===== src/rtl/piso_serializer_pkg.sv =====
// piso_serializer_pkg: shared state encoding and sizing helper
// for the parallel-in/serial-out transmitter.
package piso_serializer_pkg;

  typedef enum logic {
    IDLE  = 1'b0,
    SHIFT = 1'b1
  } state_t;

  // Bit counter width; never below one bit.
  function automatic int cnt_w(input int w);
    return (w < 2) ? 1 : $clog2(w);
  endfunction

endpackage


===== src/rtl/piso_shift_reg.sv =====
// piso_shift_reg: WIDTH-bit loadable shift register, serial out.
// Ports: clk, reset (async low), load, shift, din, sout.
module piso_shift_reg
  import piso_serializer_pkg::*;
#(
  parameter int WIDTH     = 8,
  parameter bit MSB_FIRST = 1'b1
) (
  input  logic             clk,
  input  logic             reset,
  input  logic             load,
  input  logic             shift,
  input  logic [WIDTH-1:0] din,
  output logic             sout
);

  logic [WIDTH-1:0] q;

  // Zeros fill behind the data, so the final shift
  // leaves the line low after the last bit.
  always_ff @(posedge clk or negedge reset) begin
    if (!reset) begin
      q <= '0;
    end else if (load) begin
      q <= din;
    end else if (shift) begin
      if (MSB_FIRST) q <= {q[WIDTH-2:0], 1'b0};
      else           q <= {1'b0, q[WIDTH-1:1]};
    end
  end

  assign sout = MSB_FIRST ? q[WIDTH-1] : q[0];

endmodule


===== src/rtl/piso_serializer.sv =====
// piso_serializer: ready/valid word in, one bit per shift_en out.
// Ports: clk, reset, load_valid/load_data/load_ready, shift_en, sdata, sframe, done.
module piso_serializer
  import piso_serializer_pkg::*;
#(
  parameter int WIDTH     = 8,
  parameter bit MSB_FIRST = 1'b1
) (
  input  logic             clk,
  input  logic             reset,
  input  logic             load_valid,
  input  logic [WIDTH-1:0] load_data,
  output logic             load_ready,
  input  logic             shift_en,
  output logic             sdata,
  output logic             sframe,
  output logic             done
);

  localparam int CW = cnt_w(WIDTH);
  localparam logic [CW-1:0] LAST = CW'(WIDTH - 1);

  state_t        state, state_n;
  logic [CW-1:0] cnt, cnt_n;
  logic          rdy_n, frame_n, done_n;
  logic          load, shift;

  always_ff @(posedge clk or negedge reset) begin
    if (!reset) begin
      state      <= IDLE;
      cnt        <= '0;
      load_ready <= 1'b0;
      sframe     <= 1'b0;
      done       <= 1'b0;
    end else begin
      state      <= state_n;
      cnt        <= cnt_n;
      load_ready <= rdy_n;
      sframe     <= frame_n;
      done       <= done_n;
    end
  end

  always_comb begin
    state_n = state;
    cnt_n   = cnt;
    rdy_n   = load_ready;
    frame_n = sframe;
    done_n  = 1'b0;
    load    = 1'b0;
    shift   = 1'b0;
    unique case (state)
      IDLE: begin
        rdy_n = 1'b1;
        if (load_valid && load_ready) begin
          state_n = SHIFT;
          rdy_n   = 1'b0;
          frame_n = 1'b1;
          cnt_n   = '0;
          load    = 1'b1;
        end
      end
      SHIFT: begin
        if (shift_en) begin
          shift = 1'b1;
          if (cnt == LAST) begin
            state_n = IDLE;
            frame_n = 1'b0;
            done_n  = 1'b1;
            rdy_n   = 1'b1;
          end else begin
            cnt_n = cnt + CW'(1);
          end
        end
      end
      default: state_n = IDLE;
    endcase
  end

  piso_shift_reg #(
    .WIDTH     (WIDTH),
    .MSB_FIRST (MSB_FIRST)
  ) u_sr (
    .clk   (clk),
    .reset (reset),
    .load  (load),
    .shift (shift),
    .din   (load_data),
    .sout  (sdata)
  );

endmodule

===== config.mk =====
export PLATFORM = asap7
export DESIGN_NAME = piso_serializer
export DESIGN_NICKNAME = d
export VERILOG_FILES = /design/src/rtl/piso_serializer_pkg.sv /design/src/rtl/piso_shift_reg.sv /design/src/rtl/piso_serializer.sv
export SDC_FILE = /design/constraint.sdc
export NUM_CORES = 1
export LEC_CHECK = 0
export BUFFER_PORTS_ARGS = -buffer_cell BUFx2_ASAP7_75t_R
export CAP_MARGIN = 10
export CORE_UTILIZATION = 59
export CORNER = BC
export DETAILED_ROUTE_END_ITERATION = 16
export GPL_TIMING_DRIVEN = 1
export PLACE_DENSITY = 0.95
export RECOVER_POWER = 100
export SYNTH_ARGS = -nofsm -noshare
export SYNTH_HDL_FRONTEND = slang
export SYNTH_SLANG_ARGS = --single-unit

===== constraint.sdc =====
# times in ps, capacitances in fF
create_clock -name clk -period 300 [get_ports clk]
set_clock_uncertainty 15 [all_clocks]
set_input_delay 30 -clock clk [delete_from_list [all_inputs] [get_ports clk]]
set_output_delay 30 -clock clk [all_outputs]
set_load 5 [all_outputs]

## Yosys cells after proc, flatten, opt, wreduce, memory -nomap -nowiden

Cells that the tools add are included.

- Add/subtract/negate cells: 1
- Equal/unequal tests: 5
- Mux-type cells: 24
- Bitwise operators: 1
- Reduce and logical (&&, ||, !) cells: 5

Operators by type and width:

| kind | count |
|---|---|
| 8-bit 2-to-1 mux | 2 |
| 1-bit 2-to-1 mux | 15 |
| 3-bit 2-to-1 mux | 3 |
| 2-bit inequality test, second input constant | 3 |
| 1-bit case mux with 2 select lines | 3 |
| 3-bit case mux with 2 select lines | 1 |
| 3-bit AND reduction | 2 |
| 3-bit by 1-bit adder with 3-bit output, second input constant | 1 |
| 3-bit equality test, second input constant | 1 |
| 2-bit by 1-bit inequality test with 1-bit output, second input constant | 1 |
| 2-bit AND reduction | 1 |
| 2-bit nonzero test | 1 |
| 1-bit logical AND | 1 |
| 1-bit inverter | 1 |

- Flip-flop bits (word level): 15
- Input port bits: 12
- Output and inout bits: 4
- Word-level logic and storage cells: 42

## Longest topological paths before layout

Gate-level depths: netlist (run 1).

- Depth in word-level cells: 4
- Gate-level depth with buffers: 4
- Mapped depth without buffers: 3

## By module

From an unflattened synthesis (run 1), not the netlist that was laid out.

- Cells, all modules: 76
- Area, all modules: 11.154 µm²

By module, submodules not included:

| module | times used | cells each | area each (µm²) | sequential area each (µm²) |
|---|---|---|---|---|
| piso_shift_reg | 1 | 42 | 6.226 | 3.033 |
| piso_serializer | 1 | 34 | 4.928 | 2.654 |

## Least setup slack after synthesis (run 1)

Ideal clock, no wire load.

- Path type: reg2reg
- Start: register state
- End: register u_sr.q[1]
- Setup time: 14.7 ps
- Data arrival time: 131.9 ps
- Data required time: 270.3 ps
- Slack: 138.4 ps
- Cell stages (with the launch flop): 5
- Path buffers: 1
- Period minus slack after synthesis: 161.6 ps
- Cells stage by stage: DFFASRHQNx1 AND2x4 BUFx12f AOI22x1 AO21x2

- Word-level cells in the longest chain between the ends: 2
- Elaborated cells on any way between the ends: 4
- Those cells by class: mux: 3; reduce/logical: 1

RTL lines:

| item | RTL line | RTL |
|---|---|---|
| start, declared | piso_serializer.sv:23 | `state_t state, state_n;` |
| start signal, assigned | piso_serializer.sv:36 | `state <= state_n;` |
| 1-bit 2-to-1 mux | piso_serializer.sv:52 | `unique case (state)` |
| 8-bit 2-to-1 mux / 2-bit nonzero test (equally long branches) | - |  |
| end signal, assigned | piso_shift_reg.sv:25 | `q <= din;` |
| end signal, assigned | piso_shift_reg.sv:27 | `if (MSB_FIRST) q <= {q[WIDTH-2:0], 1'b0};` |
| end signal, assigned | piso_shift_reg.sv:28 | `else q <= {1'b0, q[WIDTH-1:1]};` |
| end, declared | piso_shift_reg.sv:17 | `logic [WIDTH-1:0] q;` |

Parallel ways exist; a longest one is shown, timed or not.
A chain may end at the register's enable or synchronous reset.

## Worst setup path in the final report (run 1)

- Start: register load_ready
- End: output load_ready

RTL lines:

| item | RTL line | RTL |
|---|---|---|
| start, declared | piso_serializer.sv:13 | `output logic load_ready,` |
| start signal, assigned | piso_serializer.sv:38 | `load_ready <= rdy_n;` |

No word-level cell between the ends.

==> qor.yml, run 1 <==
die_y_um: 6.49
status: "complete, no violations"
syn_area_per_cell_um2: 0.154
ir_worst_vdd_mv: 7.08
grt_pass1_vias: 810
cp.arrival_ps: 150
die-area_um2: 42.1
cts_tree: "done"
p_per_area_nw_per_um2: 25600
synth-seq-cells: 15
rrSetupSlack_ps: 115
synth_top_cell_area_share_pct: 47.9
end_kind: "output port"
post-cts-setup-buffer-count: 0
path_class: "flop to output port"
hpwl_um: 157
core_um2: 19.1
area_growth_syn_to_layout_pct: 22.6
finalHoldViolCount: 0
finalSetupViolCount: 0
cts_root_buffer: "BUFx2"
grt_pass1_wl_um: 360
place_congestion: 0.485
async_flop_share_pct: 100
placed_cell_area_um2: 14.0
grtUsageTotal_pct: 7.11
tns_ps: 0
drt_wl_total_um: 218
h-tree-depth: 1
hold_path.class: "input port to flop"
synthCells: 77
timing.fmax_mhz: 5120
wl_per_cell_um: 1.52
io_pins: 16
yosysSeqAreaShare_pct: 47.9
grt_max_degree: 17
clock_sinks: 15
worstPathRequired_ps: 255
drive_gt1_share_pct: 31.5
fillers: 96
final_nets: 124
slew_viol_final: 0
numCtsBuffers: 3
yosys_warnings: 1
portBuffers: 15
max_slew_margin_pct: 71.3
clk_pin_slew_ps: 19
syn_area_um2: 11.9
dr.pass1.iters: 2
p_leak_nw: 6.02
synth_common_cells: "DFFASRHQNx1 (15), INVx1 (15), AO21x1 (7)"
rsz0062_at_grt: "no"
ant_nets: 0
cts.path.max_buffers: 2
drc_errors: 0
min_period_ps: 195
synth_area_leader_cell: "DFFASRHQNx1"
grt_overflow: 0
rows: 16
viasPerCell: 6.15
cap_violations: 0
n_antenna_cell: 0
final_area_um2: 14.6
num_vias: 879
ys_top_cells_by_area: "DFFASRHQNx1 (48%), AO33x2 (6.1%), INVx1 (5.5%)"
synth.distinct_cells: 27
initial_utilization_pct: 62.1
clock_latency_ps: 32
fp.dieW_um: 6.49
first_iter_violations: 22
cp-start-kind: "flop"
min_period_over_period_pct: 65.1
worstPathMaxFanout: 16
worst_pin_slew_ps: 92.0
ys.flop_type: "DFFASRHQNx1"
## critical path, stage by stage, from the launching register on
cell and delay, ps:
DFFASRHQNx1 41, INVx1 40, BUFx2 32
## metal layers
metal	global-route usage [%]	vias to the layer above	routed length, µm
M7	0	-	0
M6	0	0	0
M5	4.82	0	17
M4	2.30	19	24
M3	13.6	80	110
M2	14.5	452	65
M1	-	328	-
## flip-flops by register name, indices dropped and copies added (netlist names)
name	flops
done	1
state	1
sframe	1
load_ready	1
u_sr.q	8
cnt	3
## layout make-up
| cell class | count | area [µm²] | share of cell area [%] |
|---|---|---|---|
| repair buffers | 20 | 1.46 | 10.0 |
| tie cells | 15 | 0.656 | 4.50 |
| clock buffers | 4 | 0.292 | 2.00 |
| well taps | 32 | 0.933 | 6.41 |
| inverters | 16 | 0.700 | 4.80 |
| flip-flops and latches | 15 | 5.69 | 39.0 |
| multi-input cells | 41 | 4.84 | 33.2 |
## where the power goes
| group | leakage (nW) | internal, mW | switching [mW] | total (mW) |
|---|---|---|---|---|
| Clock | 0.174 | 0.0178 | 0.0236 | 0.0414 |
| Sequential | 1.73 | 0.123 | 0.0293 | 0.153 |
| Combinational | 4.12 | 0.0807 | 0.0987 | 0.179 |
| Total | 6.02 | 0.222 | 0.152 | 0.373 |
## metrics by stage
stage                     util (%)  hold slack [ps]  setup WS (ps)  power [mW]  std cells
after detailed placement      73.1             19.9            135       0.334        134
after global routing          76.1             4.40            102       0.387        143
final                         76.1             6.04            105       0.373        143
after floorplan                  -            -1.90            138       0.320         91
after global placement        73.1             19.8            137       0.330        134
after CTS                     76.5             5.26            104       0.376        143
## path summary, 6_finish.rpt
kind,cells after the start,end,startpoint
worst max-delay path,2,load_ready,load_ready
worst min-delay path,3,u_sr.q[0],load_data[0]
worst max register to register,3,u_sr.q[1],state
worst min register to register,1,sframe,sframe
max in group asynchronous,3,state,reset
min in group asynchronous,3,done,reset
## cell families (layout without fill, tap and decap cells)
group | after synthesis | in the layout | share of synthesized area, %
compound gates | 25 | 25 | 27.4
buf+inv | 20 | 40 | 10.6
flops | 15 | 15 | 47.9
other cells | 1 | 15 | 0.368
simple gates | 16 | 16 | 13.9
## cells in the final DEF, fill, tap and decap left out
master,instances
AND2x4,1
AND3x1,5
AND4x1,1
AO21x1,7
AO21x2,2
AO31x2,2
AO32x1,1
AO33x2,5
AOI21x1,2
AOI221x1,2
AOI22x1,1
BUFx2,24
DFFASRHQNx1,15
INVx1,16
NAND2x1,2
NOR3x1,1
OA21x2,1
OAI21x1,2
OR3x1,4
OR4x1,1
OR5x1,1
TIEHIx1,15
## what timing repair did
item,CTS,global route
hold buffers,5,0
hold endpoints to repair,18,0
gates resized for setup,0,0
(Power assumes the default switching activity.)
==> run 2, diff against run 1 <==
--- a/config.mk
+++ b/config.mk
@@ -5,13 +5,14 @@
 export SDC_FILE = /design/constraint.sdc
 export NUM_CORES = 1
 export LEC_CHECK = 0
+export ABC_AREA = 1
 export BUFFER_PORTS_ARGS = -buffer_cell BUFx2_ASAP7_75t_R
 export CAP_MARGIN = 10
-export CORE_UTILIZATION = 59
+export CORE_UTILIZATION = 55
 export CORNER = BC
 export DETAILED_ROUTE_END_ITERATION = 16
 export GPL_TIMING_DRIVEN = 1
-export PLACE_DENSITY = 0.95
+export PLACE_DENSITY = 0.9
 export RECOVER_POWER = 100
 export SYNTH_ARGS = -nofsm -noshare
 export SYNTH_HDL_FRONTEND = slang
==> constraint.sdc (replaced) <==
# times in ps, capacitances in fF
create_clock -name clk -period 200 [get_ports clk]
set_clock_uncertainty 15 [all_clocks]
set_input_delay 20 -clock clk [delete_from_list [all_inputs] [get_ports clk]]
set_output_delay 20 -clock clk [all_outputs]
set_load 5 [all_outputs]
==> qor.yml, run 2 <==
whs_ps: 3.83  # -2.21 ps
first_iter_violations: 27  # +23%
rrSetupSlack_ps: 20  # -95 ps
grtUsageTotal_pct: 6.71  # -0.40 points
cap_violations: 0  # unchanged
p_per_area_nw_per_um2: 37300  # +45%
final_nets: 156  # +26%
synth.distinct_cells: 19  # -30%
cpMaxStageDelayCell: "DFFASRHQNx1"
synth_top_cell_area_share_pct: 43.6  # -4.2 points
worstPathRequired_ps: 204  # -51 ps
num_vias: 940  # +6.9%
rsz0062_at_grt: "no"
synth_xor_area_share_pct: 0  # unchanged
initial_utilization_pct: 59.1  # -3.0 points
die_y_um: 6.87  # +5.9%
worstPathMaxFanout: 6  # -10
viasPerCell: 5.31  # -14%
finalHoldViolCount: 0  # unchanged
synth_most_common_cell: "DFFASRHQNx1"
area_growth_syn_to_layout_pct: 34.0
p_leak_nw: 8.21  # +36%
min_period_over_period_pct: 89.8
ys_top_cells_by_area: "DFFASRHQNx1 (44%), NAND2x1 (9.4%), NAND2x2 (7.8%)"
end_kind: "flop"
synth_common_cells: "DFFASRHQNx1 (15), INVx1 (14), NAND2x1 (14)"
clock_latency_ps: 31  # about the same
path_class: "flop to flop"
drc_errors: 0  # unchanged
layout_common_cells: "BUFx2 (40), INVx1 (15), DFFASRHQNx1 (15), TIEHIx1 (15), NAND2x1 (14)"
holdBufCountCts: 20  # +15
grt_pass1_vias: 963  # +19%
synth-seq-cells: 15  # unchanged
yosysSeqAreaShare_pct: 43.6  # -4.2 points
yosys_warnings: 1  # unchanged
slew_viol_final: 0  # unchanged
min_period_ps: 180
final_common_cell: "BUFx2"
grt_overflow: 0  # unchanged
max_slew_margin_pct: 81.3  # +10 points
grt_max_degree: 16  # -1
top_register: "u_sr.q"
reg_top3: "u_sr.q x8, cnt x3"
grt_pass1_wl_um: 413  # +15%
synthCells: 89  # +16%
synth_comb_area_leader: "simple AND/OR/NAND/NOR gates"
worst_pin_slew_ps: 59.8  # -32.1 ps
fp.dieW_um: 6.87  # +5.9%
place_congestion: 0.469  # -3.4%
synth_area_leader_cell: "DFFASRHQNx1"
synth_fa_ha_area_share_pct: 0  # unchanged
largest_reg_flops: 8  # unchanged
tns_ps: 0  # unchanged
die-area_um2: 47.2  # +12%
async_flop_share_pct: 100  # unchanged
fin_total_pwr_mw: 0.651  # +74%
synth_compound_area_share_pct: 19.0  # -8.3 points
dr.pass1.iters: 2  # unchanged
rows: 17  # +1
io_pins: 16  # unchanged
syn_area_um2: 13.0  # +9.7%
status: "complete, no violations"
hpwl_um: 166  # +5.3%
post-cts-setup-buffer-count: 0  # unchanged
cts_tree: "done"
core_um2: 22.1  # +15%
ir_worst_vdd_mv: 17.2  # +140%
timing.fmax_mhz: 5570
cts_root_buffer: "BUFx2"
finalSetupViolCount: 0  # unchanged
cp_cell_sequence: "INVx3 -> NAND2x2 -> OAI21x1 -> INVx3 -> NAND2x1 -> NAND2x2"
n_antenna_cell: 0  # unchanged
drive_gt1_share_pct: 39.9  # +8.3 points
h-tree-depth: 1  # unchanged
critPathMaxStageDelay_ps: 67  # +26 ps
drt_wl_total_um: 232  # +6.4%
portBuffers: 15  # unchanged
cp.arrival_ps: 184  # +34 ps
clock_sinks: 15  # unchanged
syn_area_per_cell_um2: 0.146  # -5.1%
ant_nets: 0  # unchanged
cts-resized-gates: 0  # unchanged
numCtsBuffers: 3  # unchanged
yosys.area_share.simple_pct: 29.1  # +15 points
cts.path.max_buffers: 2  # unchanged
hold_path.class: "input port to flop"
wl_per_cell_um: 1.31  # -14%
cp-start-kind: "flop"
clk_pin_slew_ps: 20  # about the same
ys.flop_type: "DFFASRHQNx1"
## run 2: cell types whose count changed after synthesis, moves of 3 or more
cell,previous run,this run
AOI21x1,2,7
INVx3,0,3
AND3x1,5,0
OR3x1,4,0
NOR2x1,0,7
NAND2x2,1,7
AO21x1,7,0
OAI21x1,2,5
NAND2x1,1,14
AO33x2,5,0
AOI22x1,1,5
## run 2: area by class of cell
cell class | count | area [µm²]
Tie cell | 15 | 0.656
Inverter | 18 | 0.860
Clock buffer | 4 | 0.292
Fill cell | 109 | 4.59
Multi-Input combinational cell | 54 | 6.27
Timing Repair Buffer | 37 | 2.71
Tap cell | 34 | 0.991
Sequential cell | 15 | 5.69
## run 2: cells by family (layout without fill, tap and decap cells)
| group | after synthesis | in the layout |
|---|---|---|
| other cells | 1 | 15 |
| flops | 15 | 15 |
| simple gates | 34 | 34 |
| buf+inv | 19 | 59 |
| compound gates | 20 | 20 |
## run 2: worst paths after layout
check                                 from  depth (start not counted)         to
worst min-delay path            load_valid                          4  u_sr.q[3]
worst min register to register   u_sr.q[0]                          1  u_sr.q[0]
worst max register to register       state                          6  u_sr.q[4]
max in group asynchronous            reset                          4     sframe
worst max-delay path                 state                          6  u_sr.q[4]
min in group asynchronous            reset                          4  u_sr.q[2]
## run 2: critical path, delay by kind of cell, from the launching register on
family	cells	cell delay, ps
and+or+nand+nor	3	37
DFF	1	67
AOI/OAI and AO/OA	1	20
buffers and inverters	2	26
## run 2: metrics by stage
step	utilization, %	std cells	instance area [µm²]	setup WS [ps]
2_1_floorplan	-	103	13.6	38.9
3_3_place_gp	71.4	153	15.8	25.4
3_5_place_dp	71.4	153	15.8	21.4
4_1_cts	79.4	177	17.5	18.9
5_1_grt	79.2	177	17.5	14.7
6_report	79.2	177	17.5	20.5
## run 2: power breakdown
group / internal (mW) / switching (mW)
combinational: 0.135 / 0.226
clock: 0.0267 / 0.0366
sequential: 0.179 / 0.0477
## run 2: per-layer routing
layer	global-route usage (%)	wire length [µm]	up-vias
M7	0	0	-
M6	0	0	0
M5	2.01	10	0
M4	2.23	17	11
M3	14.3	121	54
M2	14.1	83	508
M1	-	-	367
==> run 3, diff against run 2 <==
--- a/config.mk
+++ b/config.mk
@@ -6,11 +6,11 @@
 export NUM_CORES = 1
 export LEC_CHECK = 0
 export ABC_AREA = 1
-export BUFFER_PORTS_ARGS = -buffer_cell BUFx2_ASAP7_75t_R
 export CAP_MARGIN = 10
-export CORE_UTILIZATION = 55
+export CORE_UTILIZATION = 61
 export CORNER = BC
 export DETAILED_ROUTE_END_ITERATION = 16
+export DONT_BUFFER_PORTS = 1
 export GPL_TIMING_DRIVEN = 1
 export PLACE_DENSITY = 0.9
 export RECOVER_POWER = 100
==> qor.yml, run 3 (synthesized netlist as in run 2, its figures left out) <==
status: "complete, no violations"
clock_latency_ps: 32  # about the same
place_congestion: 0.486  # +3.7%
cts_tree: "done"
max_slew_margin_pct: 82.0  # +0.74 points
ant_nets: 0  # unchanged
clk_pin_slew_ps: 19  # about the same
tns_ps: 0  # unchanged
rows: 16  # -1
end_kind: "flop"
p_leak_nw: 8.37  # +1.9%
wl_per_cell_um: 1.41  # +7.8%
io_pins: 16  # unchanged
min_period_ps: 192  # +12.9 ps
core_um2: 19.8  # -10%
drc_errors: 0  # unchanged
p_per_area_nw_per_um2: 40500  # +8.6%
final_nets: 153  # -1.9%
initial_utilization_pct: 65.7  # +6.6 points
cp_num_cells: 7  # +1
portBuffers: 0  # -15
grt_pass1_wl_um: 414  # +0.24%
grtUsageTotal_pct: 7.77  # +1.1 points
cp.arrival_ps: 197  # +13 ps
area_growth_syn_to_layout_pct: 32.1
timing.fmax_mhz: 5200  # -6.7%
postLayoutSetupSlackWorst_ps: 7.57  # -12.9 ps
num_vias: 937  # -0.32%
viasPerCell: 5.45  # +2.6%
path_buf_inv: 3  # +1
grt_pass1_vias: 926  # -3.8%
min_period_over_period_pct: 96.2  # +6.4 points
fp.dieW_um: 6.62  # -3.6%
first_iter_violations: 18  # -33%
fillers: 81  # -26%
cts-resized-gates: 0  # unchanged
largest_reg_flops: 8  # unchanged
cap_violations: 0  # unchanged
numCtsBuffers: 3  # unchanged
fin_util_pct: 86.8  # +7.7 points
reg_top3: "u_sr.q x8, cnt x3"
worst_pin_slew_ps: 57.5  # -2.36 ps
seq_area_um2: 5.69  # unchanged
n_antenna_cell: 0  # unchanged
h-tree-depth: 1  # unchanged
final_common_cell: "BUFx2"
top_register: "u_sr.q"
die_y_um: 6.62  # -3.6%
cp_cell_sequence: "INVx3 -> NAND2x2 -> OAI21x1 -> INVx3 -> NAND2x1 -> NAND2x2 -> BUFx2"
layout_common_cells: "BUFx2 (37), DFFASRHQNx1 (15), TIEHIx1 (15)"
rsz0062_at_grt: "no"
placed_cell_area_um2: 14.6  # -7.3%
path_class: "flop to flop"
grt_max_degree: 16  # unchanged
cpMaxStageDelayCell: "DFFASRHQNx1"
dr.pass1.iters: 2  # unchanged
critPathMaxStageDelay_ps: 65  # about the same
worstRegToRegCells: 7  # +1
die-area_um2: 43.9  # -7.0%
holdBufCountCts: 32  # +60%
worstPathRequired_ps: 205  # about the same
finalSetupViolCount: 0  # unchanged
finalHoldViolCount: 0  # unchanged
ir_worst_vdd_mv: 13.4  # -22%
cts_root_buffer: "BUFx2"
final_area_um2: 17.2  # -1.4%
cts.path.max_buffers: 2  # unchanged
hpwl_um: 156  # -5.7%
whs_path_depth: 4  # unchanged
drive_gt1_share_pct: 39.3  # -0.57 points
post-cts-setup-buffer-count: 0  # unchanged
hold_path.class: "input port to flop"
pre_cts_slack_ps: 25.8  # +4.39 ps
clock_sinks: 15  # unchanged
drt_wl_total_um: 243  # +4.7%
cp-start-kind: "flop"
grt_overflow: 0  # unchanged
cp_top_family: "flip-flops"
slew_viol_final: 0  # unchanged
multi_input_comb_area_um2: 6.27  # unchanged
worstPathMaxFanout: 5  # -1
[run 3: cell count changes in the layout (fill, tap and decap cells not counted), sizes merged]
cell / before / now
BUF: 41 / 38
[run 3: cell type report]
type	instances	share of cell area (%)
Tap cell	32	5.42
Multi-Input combinational cell	54	36.4
Tie cell	15	3.81
Sequential cell	15	33.0
Timing Repair Buffer	34	14.5
Inverter	18	5.17
Clock buffer	4	1.69
[run 3: worst reg2reg max path, stage by stage (launching register included)]
cell	delay, ps
DFFASRHQNx1	65
INVx3	11
NAND2x2	16
OAI21x1	21
INVx3	16
NAND2x1	13
NAND2x2	11
BUFx2	14
[run 3: metrics by stage]
stage	instances	total power, mW	hold slack (ps)
floorplan	103	0.536	-11.9
global placement	136	0.553	-11.6
detailed placement	136	0.558	-11.7
CTS	172	0.692	1.85
global route	172	0.718	3.48
finish	172	0.697	2.75
[run 3: final timing paths]
| path | from | slack [ps] | to |
|---|---|---|---|
| worst max-delay path | state | 8 | u_sr.q[5] |
| worst min-delay path | shift_en | 3 | sframe |
| worst max register to register | state | 8 | u_sr.q[5] |
| worst min register to register | sframe | 24 | sframe |
| max in group asynchronous | reset | 147 | u_sr.q[6] |
| min in group asynchronous | reset | 11 | cnt[2] |
[run 3: routing by layer]
layer / GRT usage [%] / vias to the layer above / wire length (µm)
M1: - / 361 / -
M3: 16.7 / 52 / 127
M6: 0 / 0 / 0
M5: 3.92 / 0 / 14
M7: 0 / - / 0
M4: 2.06 / 12 / 19
M2: 15.2 / 512 / 81
[run 3: power breakdown]
group / internal (mW) / switching, mW / leakage (nW)
sequential: 0.179 / 0.0477 / 1.70
combinational: 0.166 / 0.241 / 6.49
clock: 0.0267 / 0.0364 / 0.174
total: 0.372 / 0.325 / 8.37
